==> config.mk <==
export PLATFORM = ihp-sg13g2
export DESIGN_NAME = mult8_seq_ctrl
export DESIGN_NICKNAME = d
export VERILOG_FILES = /design/src/rtl/mult8_seq_ctrl_pkg.sv /design/src/rtl/mult8_seq_ctrl_array_mult4.sv /design/src/rtl/mult8_seq_ctrl.sv
export SDC_FILE = /design/constraint.sdc
export NUM_CORES = 1
export LEC_CHECK = 0
export ABC_AREA = 1
export BUFFER_PORTS_ARGS = -buffer_cell sg13g2_buf_4
export CAP_MARGIN = 30
export CORE_AREA = 20 20 137 140
export DETAILED_ROUTE_END_ITERATION = 8
export DIE_AREA = 0 0 157 160
export GPL_TIMING_DRIVEN = 1
export PLACE_DENSITY = 0.85
export SETUP_SLACK_MARGIN = 0.4
export SLEW_MARGIN = 20
export SYNTH_ARGS = -nofsm -noshare
export SYNTH_HDL_FRONTEND = slang
export SYNTH_SLANG_ARGS = --single-unit
export TNS_END_PERCENT = 50
==> constraint.sdc <==
create_clock -name clk -period 2.5 [get_ports clk]
set_input_delay 0.125 -clock clk [delete_from_list [all_inputs] [get_ports clk]]
set_output_delay 0.125 -clock clk [all_outputs]
set_load 0.1 [all_outputs]
==> src/rtl/mult8_seq_ctrl_pkg.sv <==
// Shared definitions for the 8x8 sequential multiplier controller.
// Includes the state encoding, the nibble width and the shift table for each step.
package mult8_seq_ctrl_pkg;

  localparam int NIB_W = 4;

  typedef enum logic [1:0] {
    IDLE = 2'd0,
    MUL  = 2'd1,
    DONE = 2'd2
  } state_e;

  localparam logic [3:0] SH0 = 4'd0;
  localparam logic [3:0] SH1 = 4'd4;
  localparam logic [3:0] SH2 = 4'd4;
  localparam logic [3:0] SH3 = 4'd8;

  function automatic logic [3:0] step_shift(input logic [1:0] step);
    case (step)
      2'd0:    return SH0;
      2'd1:    return SH1;
      2'd2:    return SH2;
      default: return SH3;
    endcase
  endfunction

endpackage

==> src/rtl/mult8_seq_ctrl_array_mult4.sv <==
// Combinational 4x4 unsigned array multiplier.
// Built as rows of ripple full adders, one row per multiplier bit.
module array_mult4
  import mult8_seq_ctrl_pkg::*;
(
  input  logic [NIB_W-1:0]   m,
  input  logic [NIB_W-1:0]   q,
  output logic [2*NIB_W-1:0] p
);

  logic [2*NIB_W-1:0] sum;
  logic               carry;
  logic               pp_bit;
  logic               s_bit;

  always_comb begin
    sum    = '0;
    carry  = 1'b0;
    pp_bit = 1'b0;
    s_bit  = 1'b0;
    for (int j = 0; j < NIB_W; j++) begin
      sum[j] = m[j] & q[0];
    end
    // Each row adds (m & q[i]) << i into the running sum.
    // The bit above the row is still zero at that point, so the row carry-out lands there.
    for (int i = 1; i < NIB_W; i++) begin
      carry = 1'b0;
      for (int j = 0; j < NIB_W; j++) begin
        pp_bit     = m[j] & q[i];
        s_bit      = sum[i+j] ^ pp_bit ^ carry;
        carry      = (sum[i+j] & pp_bit) | (carry & (sum[i+j] ^ pp_bit));
        sum[i+j]   = s_bit;
      end
      sum[i+NIB_W] = carry;
    end
    p = sum;
  end

endmodule

==> src/rtl/mult8_seq_ctrl.sv <==
// Builds an 8x8 unsigned multiply from one shared 4x4 array multiplier over four steps.
// Operands arrive on a valid/ready handshake, and the product leaves on a second one.
module mult8_seq_ctrl
  import mult8_seq_ctrl_pkg::*;
#(
  parameter int ZERO_SKIP = 1,
  parameter int CNT_W     = 8
) (
  input  logic             clk,
  input  logic             rst_n,
  input  logic             in_valid,
  output logic             in_ready,
  input  logic [7:0]       a,
  input  logic [7:0]       b,
  input  logic             abort,
  output logic             out_valid,
  input  logic             out_ready,
  output logic [15:0]      product,
  output logic             busy,
  output logic [CNT_W-1:0] op_count
);

  state_e             state_q, state_d;
  logic [1:0]         step_q, step_d;
  logic [7:0]         a_r_q, a_r_d;
  logic [7:0]         b_r_q, b_r_d;
  logic [15:0]        acc_q, acc_d;
  logic [15:0]        product_q, product_d;
  logic [CNT_W-1:0]   op_count_q, op_count_d;

  logic [NIB_W-1:0]   core_m;
  logic [NIB_W-1:0]   core_q;
  logic [2*NIB_W-1:0] core_p;
  logic [15:0]        pp_ext;

  // step[0] selects the high nibble of a, and step[1] selects the high nibble of b.
  assign core_m = step_q[0] ? a_r_q[7:4] : a_r_q[3:0];
  assign core_q = step_q[1] ? b_r_q[7:4] : b_r_q[3:0];
  assign pp_ext = 16'(core_p) << step_shift(step_q);

  array_mult4 u_core (
    .m (core_m),
    .q (core_q),
    .p (core_p)
  );

  always_comb begin
    state_d    = state_q;
    step_d     = step_q;
    a_r_d      = a_r_q;
    b_r_d      = b_r_q;
    acc_d      = acc_q;
    product_d  = product_q;
    op_count_d = op_count_q;
    case (state_q)
      IDLE: begin
        if (!abort && in_valid) begin
          a_r_d  = a;
          b_r_d  = b;
          acc_d  = '0;
          step_d = 2'd0;
          if ((ZERO_SKIP != 0) && ((a == 8'd0) || (b == 8'd0))) begin
            state_d   = DONE;
            product_d = '0;
          end else begin
            state_d = MUL;
          end
        end
      end
      MUL: begin
        if (abort) begin
          state_d = IDLE;
        end else begin
          acc_d  = acc_q + pp_ext;
          step_d = step_q + 2'd1;
          if (step_q == 2'd3) begin
            state_d   = DONE;
            product_d = acc_d;
          end
        end
      end
      DONE: begin
        if (abort) begin
          state_d = IDLE;
        end else if (out_ready) begin
          state_d    = IDLE;
          op_count_d = op_count_q + CNT_W'(1);
        end
      end
      default: state_d = IDLE;
    endcase
  end

  always_ff @(posedge clk or negedge rst_n) begin
    if (!rst_n) begin
      state_q    <= IDLE;
      step_q     <= '0;
      a_r_q      <= '0;
      b_r_q      <= '0;
      acc_q      <= '0;
      product_q  <= '0;
      op_count_q <= '0;
    end else begin
      state_q    <= state_d;
      step_q     <= step_d;
      a_r_q      <= a_r_d;
      b_r_q      <= b_r_d;
      acc_q      <= acc_d;
      product_q  <= product_d;
      op_count_q <= op_count_d;
    end
  end

  assign in_ready  = (state_q == IDLE);
  assign out_valid = (state_q == DONE);
  assign busy      = (state_q != IDLE);
  assign product   = product_q;
  assign op_count  = op_count_q;

endmodule

==> impl_metrics.toml, run 1 <==
[run_status]
outcome = "complete, but fails checks"
violations = "max-fanout violations, negative setup slack"

[placement]
dp_cells = 670
gp_congestion = 0.4948
portBuffers = 47
place_area_um2 = 8359
dp_hpwl_mm = 11.57

[setup_path]
max_stage_delay_ns = 0.22
crit_fanout = 7
worstSetupEndpointType = "flip-flop"
worstPathRequired_ns = 2.71
crit_path_start_kind = "flip-flop"
crit_top_cell = "buf_1"
slowest_stage = "dfrbpq_2"
critPathArrivalTime_ns = 3.50
crit_type = "flip-flop to flip-flop"

[sta]
hold_slack_ns = 0.02082
rsz0062_at_grt = "true"
post-route-period-util_pct = 131.6
finalHoldViolCount = 0
fanout_violations = 1
relSlewSlack_pct = 89.59
setup_ws_ns = -0.7902
finalSetupViolations = 20
worst_pin_slew_ns = 0.2611
min_period_ns = 3.290
fmax_ghz = 0.3039
slew_violations = 0
skew_ns = 0.01226

[finish]
layout_commonest_cell = "buf_1"
insertedDiodeCount = 0
layout_common_cells = "165 x buf_1, 77 x nand2_1, 63 x nor2_1"
final_cells = 756
final_area_um2 = 9571
syn_to_final_growth_pct = 39.77
nNetsFinal = 764
layout-drive-gt1-share_pct = 20.24
utilization_pct = 70.03

[floorplanning]
fp-row-count = 31
dieArea_um2 = 25120
die_y_um = 160
tapCellCount = 0
initial_core_util_pct = 50.10
core_um2 = 13670
dieWidth_um = 157
ios = 48

[routing]
drt-metal2-wl_mm = 9.263
post_drt_via_cell_ratio = 6.276
highest_layer = "Metal5"
postRouteAntennaNets = 0
dr_wl_metal3_mm = 6.304
wl_metal4_mm = 3.156
wl_per_cell_um = 24.80
firstDrtPassIters = 4
wl_mm = 18.75
vias = 4745
drtIter0Drc = 457
drc = 0

[clocking]
clock_latency_ns = 0.34
clockBufferDepth = 2
cts_buffers = 17
path_clk_slew_ns = 0.04
htree_num_levels = 4
cts_tree = "built"
clock-sinks = 60
cts-root-buf = "buf_4"

[grt]
grt.overflow.total = 0
first_global_vias = 4347
grt_pass1_wl_mm = 28.35
grt_start_max_net_pins = 17
track_usage_pct = 10.03
antenna_found_initial = 0

[run]
maxCapViolations = 0

[yosys]
yosys.area.top_type = "dfrbpq_1"
synthCells = 510
yosys_warnings = 1
synth_top_cell_area_share_pct = 42.93
ys_seq_elements = 60
synth_compound_area_share_pct = 11.02
yosysSeqAreaShare_pct = 42.93
synth_comb_area_leader = "simple AND/OR/NAND/NOR gates"
synth-xor-area-share_pct = 3.816
syn-num-nets = 531
synthMuxAreaShare_pct = 2.650
synth_area_per_cell_um2 = 13.43
syn_area_um2 = 6848
netlist-cell-type-count = 29
netlist_top_cells_area = "dfrbpq_1 43%, nand2_1 11%, nor2_1 7.2%, a21oi_1 5.8%, inv_1 4.5%"
yosys.area_share.simple_pct = 33.20

[hold_path]
hold_class = "input port to flip-flop"
-- stage by stage --
step / setup slack (ns) / TNS [ns]
after floorplan: -0.003123 / -0.005155
after global placement: -0.2300 / -1.574
after detailed placement: -0.5098 / -4.930
after CTS: -0.3490 / -4.114
after global routing: -0.8970 / -13.53
final: -0.7902 / -10.68
-- state kept, by name, indices dropped and copies added, names as in the netlist --
signal / cells
a_r_q: 8
acc_q: 16
product: 16
step_q: 2
state_q: 2
op_count: 8
b_r_q: 8
-- what timing repair did --
item / in CTS / in global routing
hold endpoints to repair: 22 / 0
resized for setup: 27 / 20
setup endpoints to repair: 24 / 26
pin swaps: 30 / 33
setup buffers: 29 / 8
hold buffers: 17 / 0
-- worst max-delay path, delay by kind of cell (launching register included) --
| family | cells | cell delay [ns] |
|---|---|---|
| buf+inv | 9 | 0.67 |
| flops | 1 | 0.22 |
| xor+xnor | 1 | 0.14 |
| compound gates | 6 | 0.74 |
| simple gates | 14 | 1.37 |
-- logic make-up after synthesis --
logic type                after synthesis
muxes                                  10
buffers and inverters                  69
xor gates and xnor gates               18
and+or+nand+nor                       274
AOI/OAI and AO/OA                      79
DFF                                    60
-- per-layer routing --
layer | up-vias | track usage (%)
Metal4 | 9 | 2.060
Metal5 | - | 0
Metal2 | 2114 | 27.73
Metal3 | 450 | 12.19
Metal1 | 2172 | -
-- synthesized netlist by cell type --
| library cell | instances |
|---|---|
| a22oi_1 | 2 |
| nor2b_1 | 9 |
| nand2b_1 | 8 |
| buf_1 | 8 |
| inv_2 | 1 |
| nor3_1 | 3 |
| nor3_2 | 1 |
| nor4_1 | 4 |
| o21ai_1 | 26 |
| and2_1 | 4 |
| a21o_1 | 2 |
| xnor2_1 | 12 |
| mux2_1 | 10 |
| nand2_1 | 103 |
| a21oi_1 | 44 |
| inv_1 | 57 |
| nand3b_1 | 7 |
| nor2_2 | 2 |
| nand2b_2 | 1 |
| a21oi_2 | 5 |
| buf_4 | 1 |
| xor2_1 | 6 |
| nand4_1 | 2 |
| nand3_1 | 34 |
| buf_8 | 2 |
| or2_1 | 3 |
| nor2_1 | 68 |
| nand2_2 | 25 |
| dfrbpq_1 | 60 |
-- cell type report --
cell class	instances	area (um^2)
Multi-Input combinational cell	381	3629
Fill cell	540	4097
Inverter	58	335.7
Sequential cell	60	2943
Clock buffer	28	471.7
Clock inverter	4	21.77
Timing Repair Buffer	225	2170
-- final timing paths --
| kind | startpoint | end | slack (ns) | cells past startpoint |
|---|---|---|---|---|
| min in group asynchronous | rst_n | product[11]$_DFFE_PN0P_ | 0.37 | 2 |
| max in group asynchronous | rst_n | b_r_q[1]$_DFFE_PN0P_ | 1.26 | 5 |
| worst max register to register | step_q[0]$_DFFE_PN0P_ | acc_q[8]$_DFFE_PN0P_ | -0.79 | 30 |
| worst max-delay path | step_q[0]$_DFFE_PN0P_ | acc_q[8]$_DFFE_PN0P_ | -0.79 | 30 |
| worst min register to register | op_count[7]$_DFFE_PN0P_ | op_count[7]$_DFFE_PN0P_ | 0.28 | 1 |
| worst min-delay path | b[1] | b_r_q[1]$_DFFE_PN0P_ | 0.02 | 3 |
Power of run 1 is not shown: default switching activity piles up to over one toggle a cycle in this logic, so the estimate is an artifact.
==> inputs of run 2 (changes only) <==
--- a/config.mk
+++ b/config.mk
@@ -8,11 +8,11 @@
 export ABC_AREA = 1
 export BUFFER_PORTS_ARGS = -buffer_cell sg13g2_buf_4
 export CAP_MARGIN = 30
-export CORE_AREA = 20 20 137 140
+export CORE_AREA = 20 20 135 138
 export DETAILED_ROUTE_END_ITERATION = 8
-export DIE_AREA = 0 0 157 160
+export DIE_AREA = 0 0 155 158
 export GPL_TIMING_DRIVEN = 1
-export PLACE_DENSITY = 0.85
+export PLACE_DENSITY = 0.88
 export SETUP_SLACK_MARGIN = 0.4
 export SLEW_MARGIN = 20
 export SYNTH_ARGS = -nofsm -noshare
==> run 2 against run 1 <==
  * The flow still finishes with violations (max-fanout violations, negative setup slack)
  * Routed wire length is 26% higher
  * Setup slack worse by 0.14 ns
  * Critical path type unchanged
  * Global-route usage is 1.8 points higher
  * Critical path depth is 2 higher
  * Fmax is 4.2% lower
  * First-iteration DRC count is 39% higher
  * Sequential cell count stayed put
  * Sequential share of layout area is 0.48 points lower
  * Hold slack worse by 0.014 ns
  * Register-to-register slack worse by 0.14 ns
  * Highest routed layer unchanged
  * Via count is 12% higher
  * Count of clock-buffer cells in the layout stayed put
==> impl_metrics.toml, run 2 (synthesized netlist as in run 1, its figures left out) <==
[routing]
vias = 5323
post_drt_via_cell_ratio = 6.931
wl_mm = 23.57
drtIter0Drc = 634
wl_per_cell_um = 30.70
drc = 0
postRouteAntennaNets = 0
firstDrtPassIters = 5

[sta]
fin_setup_tns_ns = -15.88
setup_ws_ns = -0.9335
worst_pin_slew_ns = 0.3196
skew_ns = 0.007500
slew_violations = 0
relSlewSlack_pct = 87.25
finalSetupViolations = 24
min_period_ns = 3.434
rsz0062_at_grt = "true"
fmax_ghz = 0.2912
finalHoldViolCount = 0
post-route-period-util_pct = 137.3
fanout_violations = 1

[finish]
final_area_um2 = 9723
seq_area_um2 = 2943
nNetsFinal = 776
layout_common_cells = "175 x buf_1, 71 x nand2_1, 58 x dfrbpq_1"
syn_to_final_growth_pct = 42.00
layout_commonest_cell = "buf_1"
layout-drive-gt1-share_pct = 22.66
fillerInstances = 472
insertedDiodeCount = 0
multi_input_area_um2 = 3690

[floorplanning]
core_um2 = 13010
initial_core_util_pct = 52.64
ios = 48
die_y_um = 158
dieArea_um2 = 24490
fp-row-count = 30
tapCellCount = 0
dieWidth_um = 155

[grt]
grt_start_max_net_pins = 17
grt.overflow.total = 0
first_global_vias = 4569
track_usage_pct = 11.86
grt_pass1_wl_mm = 32.06
antenna_found_initial = 0

[placement]
dp_hpwl_mm = 12.05
gp_congestion = 0.5162
portBuffers = 47
place_area_um2 = 8323

[setup_path]
worstSetupEndpointType = "flip-flop"
crit_path_start_kind = "flip-flop"
critPathArrivalTime_ns = 3.65
crit_top_cell = "nand2_2"
crit_fanout = 8
slowest_stage = "dfrbpq_2"
worstPathRequired_ns = 2.71
regToRegSetupSlack_ns = -0.93
crit_type = "flip-flop to flip-flop"
max_stage_delay_ns = 0.25

[hold_path]
hold_class = "input port to flip-flop"

[clocking]
path_clk_slew_ns = 0.04
cts-root-buf = "buf_4"
cts_buffers = 17
clockBufferDepth = 2
htree_num_levels = 4
cts_tree = "built"
clock-sinks = 60
clock_latency_ns = 0.34

[run]
maxCapViolations = 0

[run_status]
violations = "max-fanout violations, negative setup slack"
outcome = "complete, but fails checks"
## run 2: changes by cell type in the layout (fill, tap and decap cells not counted), moves of 2 or more
cell	change
buf_1	+10
buf_2	+2
buf_4	+2
dlygate4sd3_1	-2
nand2_1	-6
nand2_2	+6
nor2_1	-9
nor2_2	+9
## run 2: metal layers
metal	up-vias	global-route usage (%)	routed length [um]
Metal3	683	14.05	8098
Metal5	-	0	178
Metal2	2414	33.70	10350
Metal4	33	2.849	4945
Metal1	2193	-	-
## run 2: cell type report
class	count	area share, %
Multi-Input combinational cell	381	37.95
Sequential cell	60	30.27
Timing Repair Buffer	237	23.21
Clock buffer	28	4.852
Inverter	58	3.489
Clock inverter	4	0.2239
## run 2: what timing repair did
action                                  CTS  global route
setup buffers                            29            25
endpoints found under the setup margin   24            26
endpoints found under the hold margin    14             3
hold buffers                             12             3
resized for setup                        26            42
cloned                                    0             0
pin swaps                                26            40
## run 2: metrics by stage
stage | setup slack (ns) | cells | util (%) | hold WS, ns
2_1_floorplan | -0.003123 | 510 | - | 0.2220
3_3_place_gp | -0.2348 | 667 | 63.97 | 0.2737
3_5_place_dp | -0.4722 | 667 | 63.97 | 0.2777
4_1_cts | -0.4164 | 740 | 71.80 | 0.00003245
5_1_grt | -1.124 | 768 | 74.74 | 0.007652
6_report | -0.9335 | 768 | 74.74 | 0.006590
## run 2: final timing paths
path / startpoint / end / cells after the start
max in group asynchronous: rst_n / b_r_q[5]$_DFFE_PN0P_ / 5
max reg2reg: step_q[0]$_DFFE_PN0P_ / acc_q[15]$_DFFE_PN0P_ / 32
min in group asynchronous: rst_n / acc_q[13]$_DFFE_PN0P_ / 2
min: out_ready / op_count[0]$_DFFE_PN0P_ / 3
max: step_q[0]$_DFFE_PN0P_ / acc_q[15]$_DFFE_PN0P_ / 32
min reg2reg: op_count[7]$_DFFE_PN0P_ / op_count[7]$_DFFE_PN0P_ / 1
## run 2: worst max-delay path, delay by kind of cell, from the launching register on
family	cells	cell delay, ns
compound gates	5	0.62
xor+xnor	1	0.17
buf+inv	4	0.42
flops	1	0.25
simple gates	22	1.83
Power of run 2 is left out for the same reason.
==> inputs of run 3 (changes only) <==
--- a/config.mk
+++ b/config.mk
@@ -14,6 +14,7 @@
 export GPL_TIMING_DRIVEN = 1
 export PLACE_DENSITY = 0.88
 export SETUP_SLACK_MARGIN = 0.4
+export SKIP_CTS_REPAIR_TIMING = 1
 export SLEW_MARGIN = 20
 export SYNTH_ARGS = -nofsm -noshare
 export SYNTH_HDL_FRONTEND = slang
==> run 3 against run 2 <==
  * Register-to-register slack gained 0.16 ns
  * Sequential share of layout area grew 1.0 points
  * The flow still finishes with violations (max-fanout violations, negative setup slack)
  * Final cell count shrank 4.2%
  * Non-clock buffer count shrank 32
==> impl_metrics.toml, run 3 (synthesized netlist as in run 1, its figures left out) <==
[routing]
wl_per_cell_um = 27.87
firstDrtPassIters = 5
drtIter0Drc = 570
post_drt_via_cell_ratio = 6.553
vias = 4823
drc = 0
postRouteAntennaNets = 0
wl_mm = 20.51

[setup_path]
critPathArrivalTime_ns = 3.48
cp_top_family = "simple AND/OR/NAND/NOR gates"
crit_path_start_kind = "flip-flop"
slowest_stage = "dfrbpq_2"
worstSetupEndpointType = "flip-flop"
max_stage_delay_ns = 0.23
worst-path-buf-inv = 5
crit_type = "flip-flop to flip-flop"
worstPathRequired_ns = 2.70
rr_worst_depth = 29
crit_fanout = 8
path_depth = 29

[sta]
slew_violations = 0
finalSetupViolations = 20
hold_slack_ns = 0.01947
finalHoldViolCount = 0
fanout_violations = 1
rsz0062_at_grt = "true"
min_period_ns = 3.277
fin_setup_tns_ns = -9.554
skew_ns = 0.006211
worst_pin_slew_ns = 0.2941
setup_ws_ns = -0.7766
post-route-period-util_pct = 131.1
fmax_ghz = 0.3052
relSlewSlack_pct = 88.27

[run]
maxCapViolations = 0

[finish]
layout-drive-gt1-share_pct = 19.97
layout_common_cells = "147 x buf_1, 78 x nand2_1, 61 x nor2_1"
layout_commonest_cell = "buf_1"
final_area_um2 = 9400
nNetsFinal = 744
fillerInstances = 515
insertedDiodeCount = 0
syn_to_final_growth_pct = 37.28

[run_status]
violations = "max-fanout violations, negative setup slack"
outcome = "complete, but fails checks"

[grt]
grt.busiest_layer = "Metal2"
use_metal3_pct = 11.46
grt_pass1_wl_mm = 25.13
first_global_vias = 3976
grt.overflow.total = 0
grt_use_metal2_pct = 26.55
grt_start_max_net_pins = 17
antenna_found_initial = 0
grtUsagemetal4_pct = 0.3682
track_usage_pct = 9.054

[clocking]
clock-sinks = 60
cts_tree = "built"
cts-root-buf = "buf_4"
clockBufferDepth = 2
cts_buffers = 17
path_clk_slew_ns = 0.03
htree_num_levels = 4
clock_latency_ns = 0.33

[hold_path]
min_path_cells = 3
hold_class = "input port to flip-flop"

[floorplanning]
core_um2 = 13010
tapCellCount = 0
ios = 48
fp-row-count = 30
die_y_um = 158
dieWidth_um = 155
dieArea_um2 = 24490
initial_core_util_pct = 52.64

[placement]
portBuffers = 47
place_area_um2 = 8323
dp_hpwl_mm = 12.05
gp_congestion = 0.5162
preCtsSetupSlack_ns = -0.4722
run 3: final timing paths:
check / endpoint / startpoint / slack (ns)
max: product[14]$_DFFE_PN0P_ / step_q[0]$_DFFE_PN0P_ / -0.78
min: op_count[0]$_DFFE_PN0P_ / out_ready / 0.02
max reg2reg: product[14]$_DFFE_PN0P_ / step_q[0]$_DFFE_PN0P_ / -0.78
min reg2reg: op_count[7]$_DFFE_PN0P_ / op_count[7]$_DFFE_PN0P_ / 0.28
max in group asynchronous: a_r_q[2]$_DFFE_PN0P_ / rst_n / 1.26
min in group asynchronous: product[14]$_DFFE_PN0P_ / rst_n / 0.37
run 3: worst register-to-register path, delay by kind of cell (launching register included):
| family | cells | stage delay [ns] |
|---|---|---|
| AOI/OAI and AO/OA | 4 | 0.40 |
| xor gates and xnor gates | 1 | 0.13 |
| buffers and inverters | 5 | 0.36 |
| DFF | 1 | 0.23 |
| and+or+nand+nor | 19 | 2.03 |
run 3: cell type report:
| cell class | count | area, um^2 | share of cell area [%] |
|---|---|---|---|
| clock buffers | 28 | 471.7 | 5.018 |
| repair buffers | 205 | 2018 | 21.46 |
| clock inverters | 4 | 21.77 | 0.2316 |
| inverters | 58 | 332.0 | 3.532 |
| flip-flops and latches | 60 | 2943 | 31.31 |
| multi-input cells | 381 | 3614 | 38.45 |
run 3: per-stage QoR:
step,instances,utilization (%)
floorplan,510,-
CTS,699,67.77
global route,736,72.26
global placement,667,63.97
detailed placement,667,63.97
finish,736,72.26
run 3: metal layers:
| layer | routed length, um | part of all wire (%) |
|---|---|---|
| Metal2 | 9906 | 48 |
| Metal3 | 7147 | 35 |
| Metal4 | 3357 | 16 |
| Metal5 | 103 | 0.50 |
Power of run 3 is left out for the same reason.
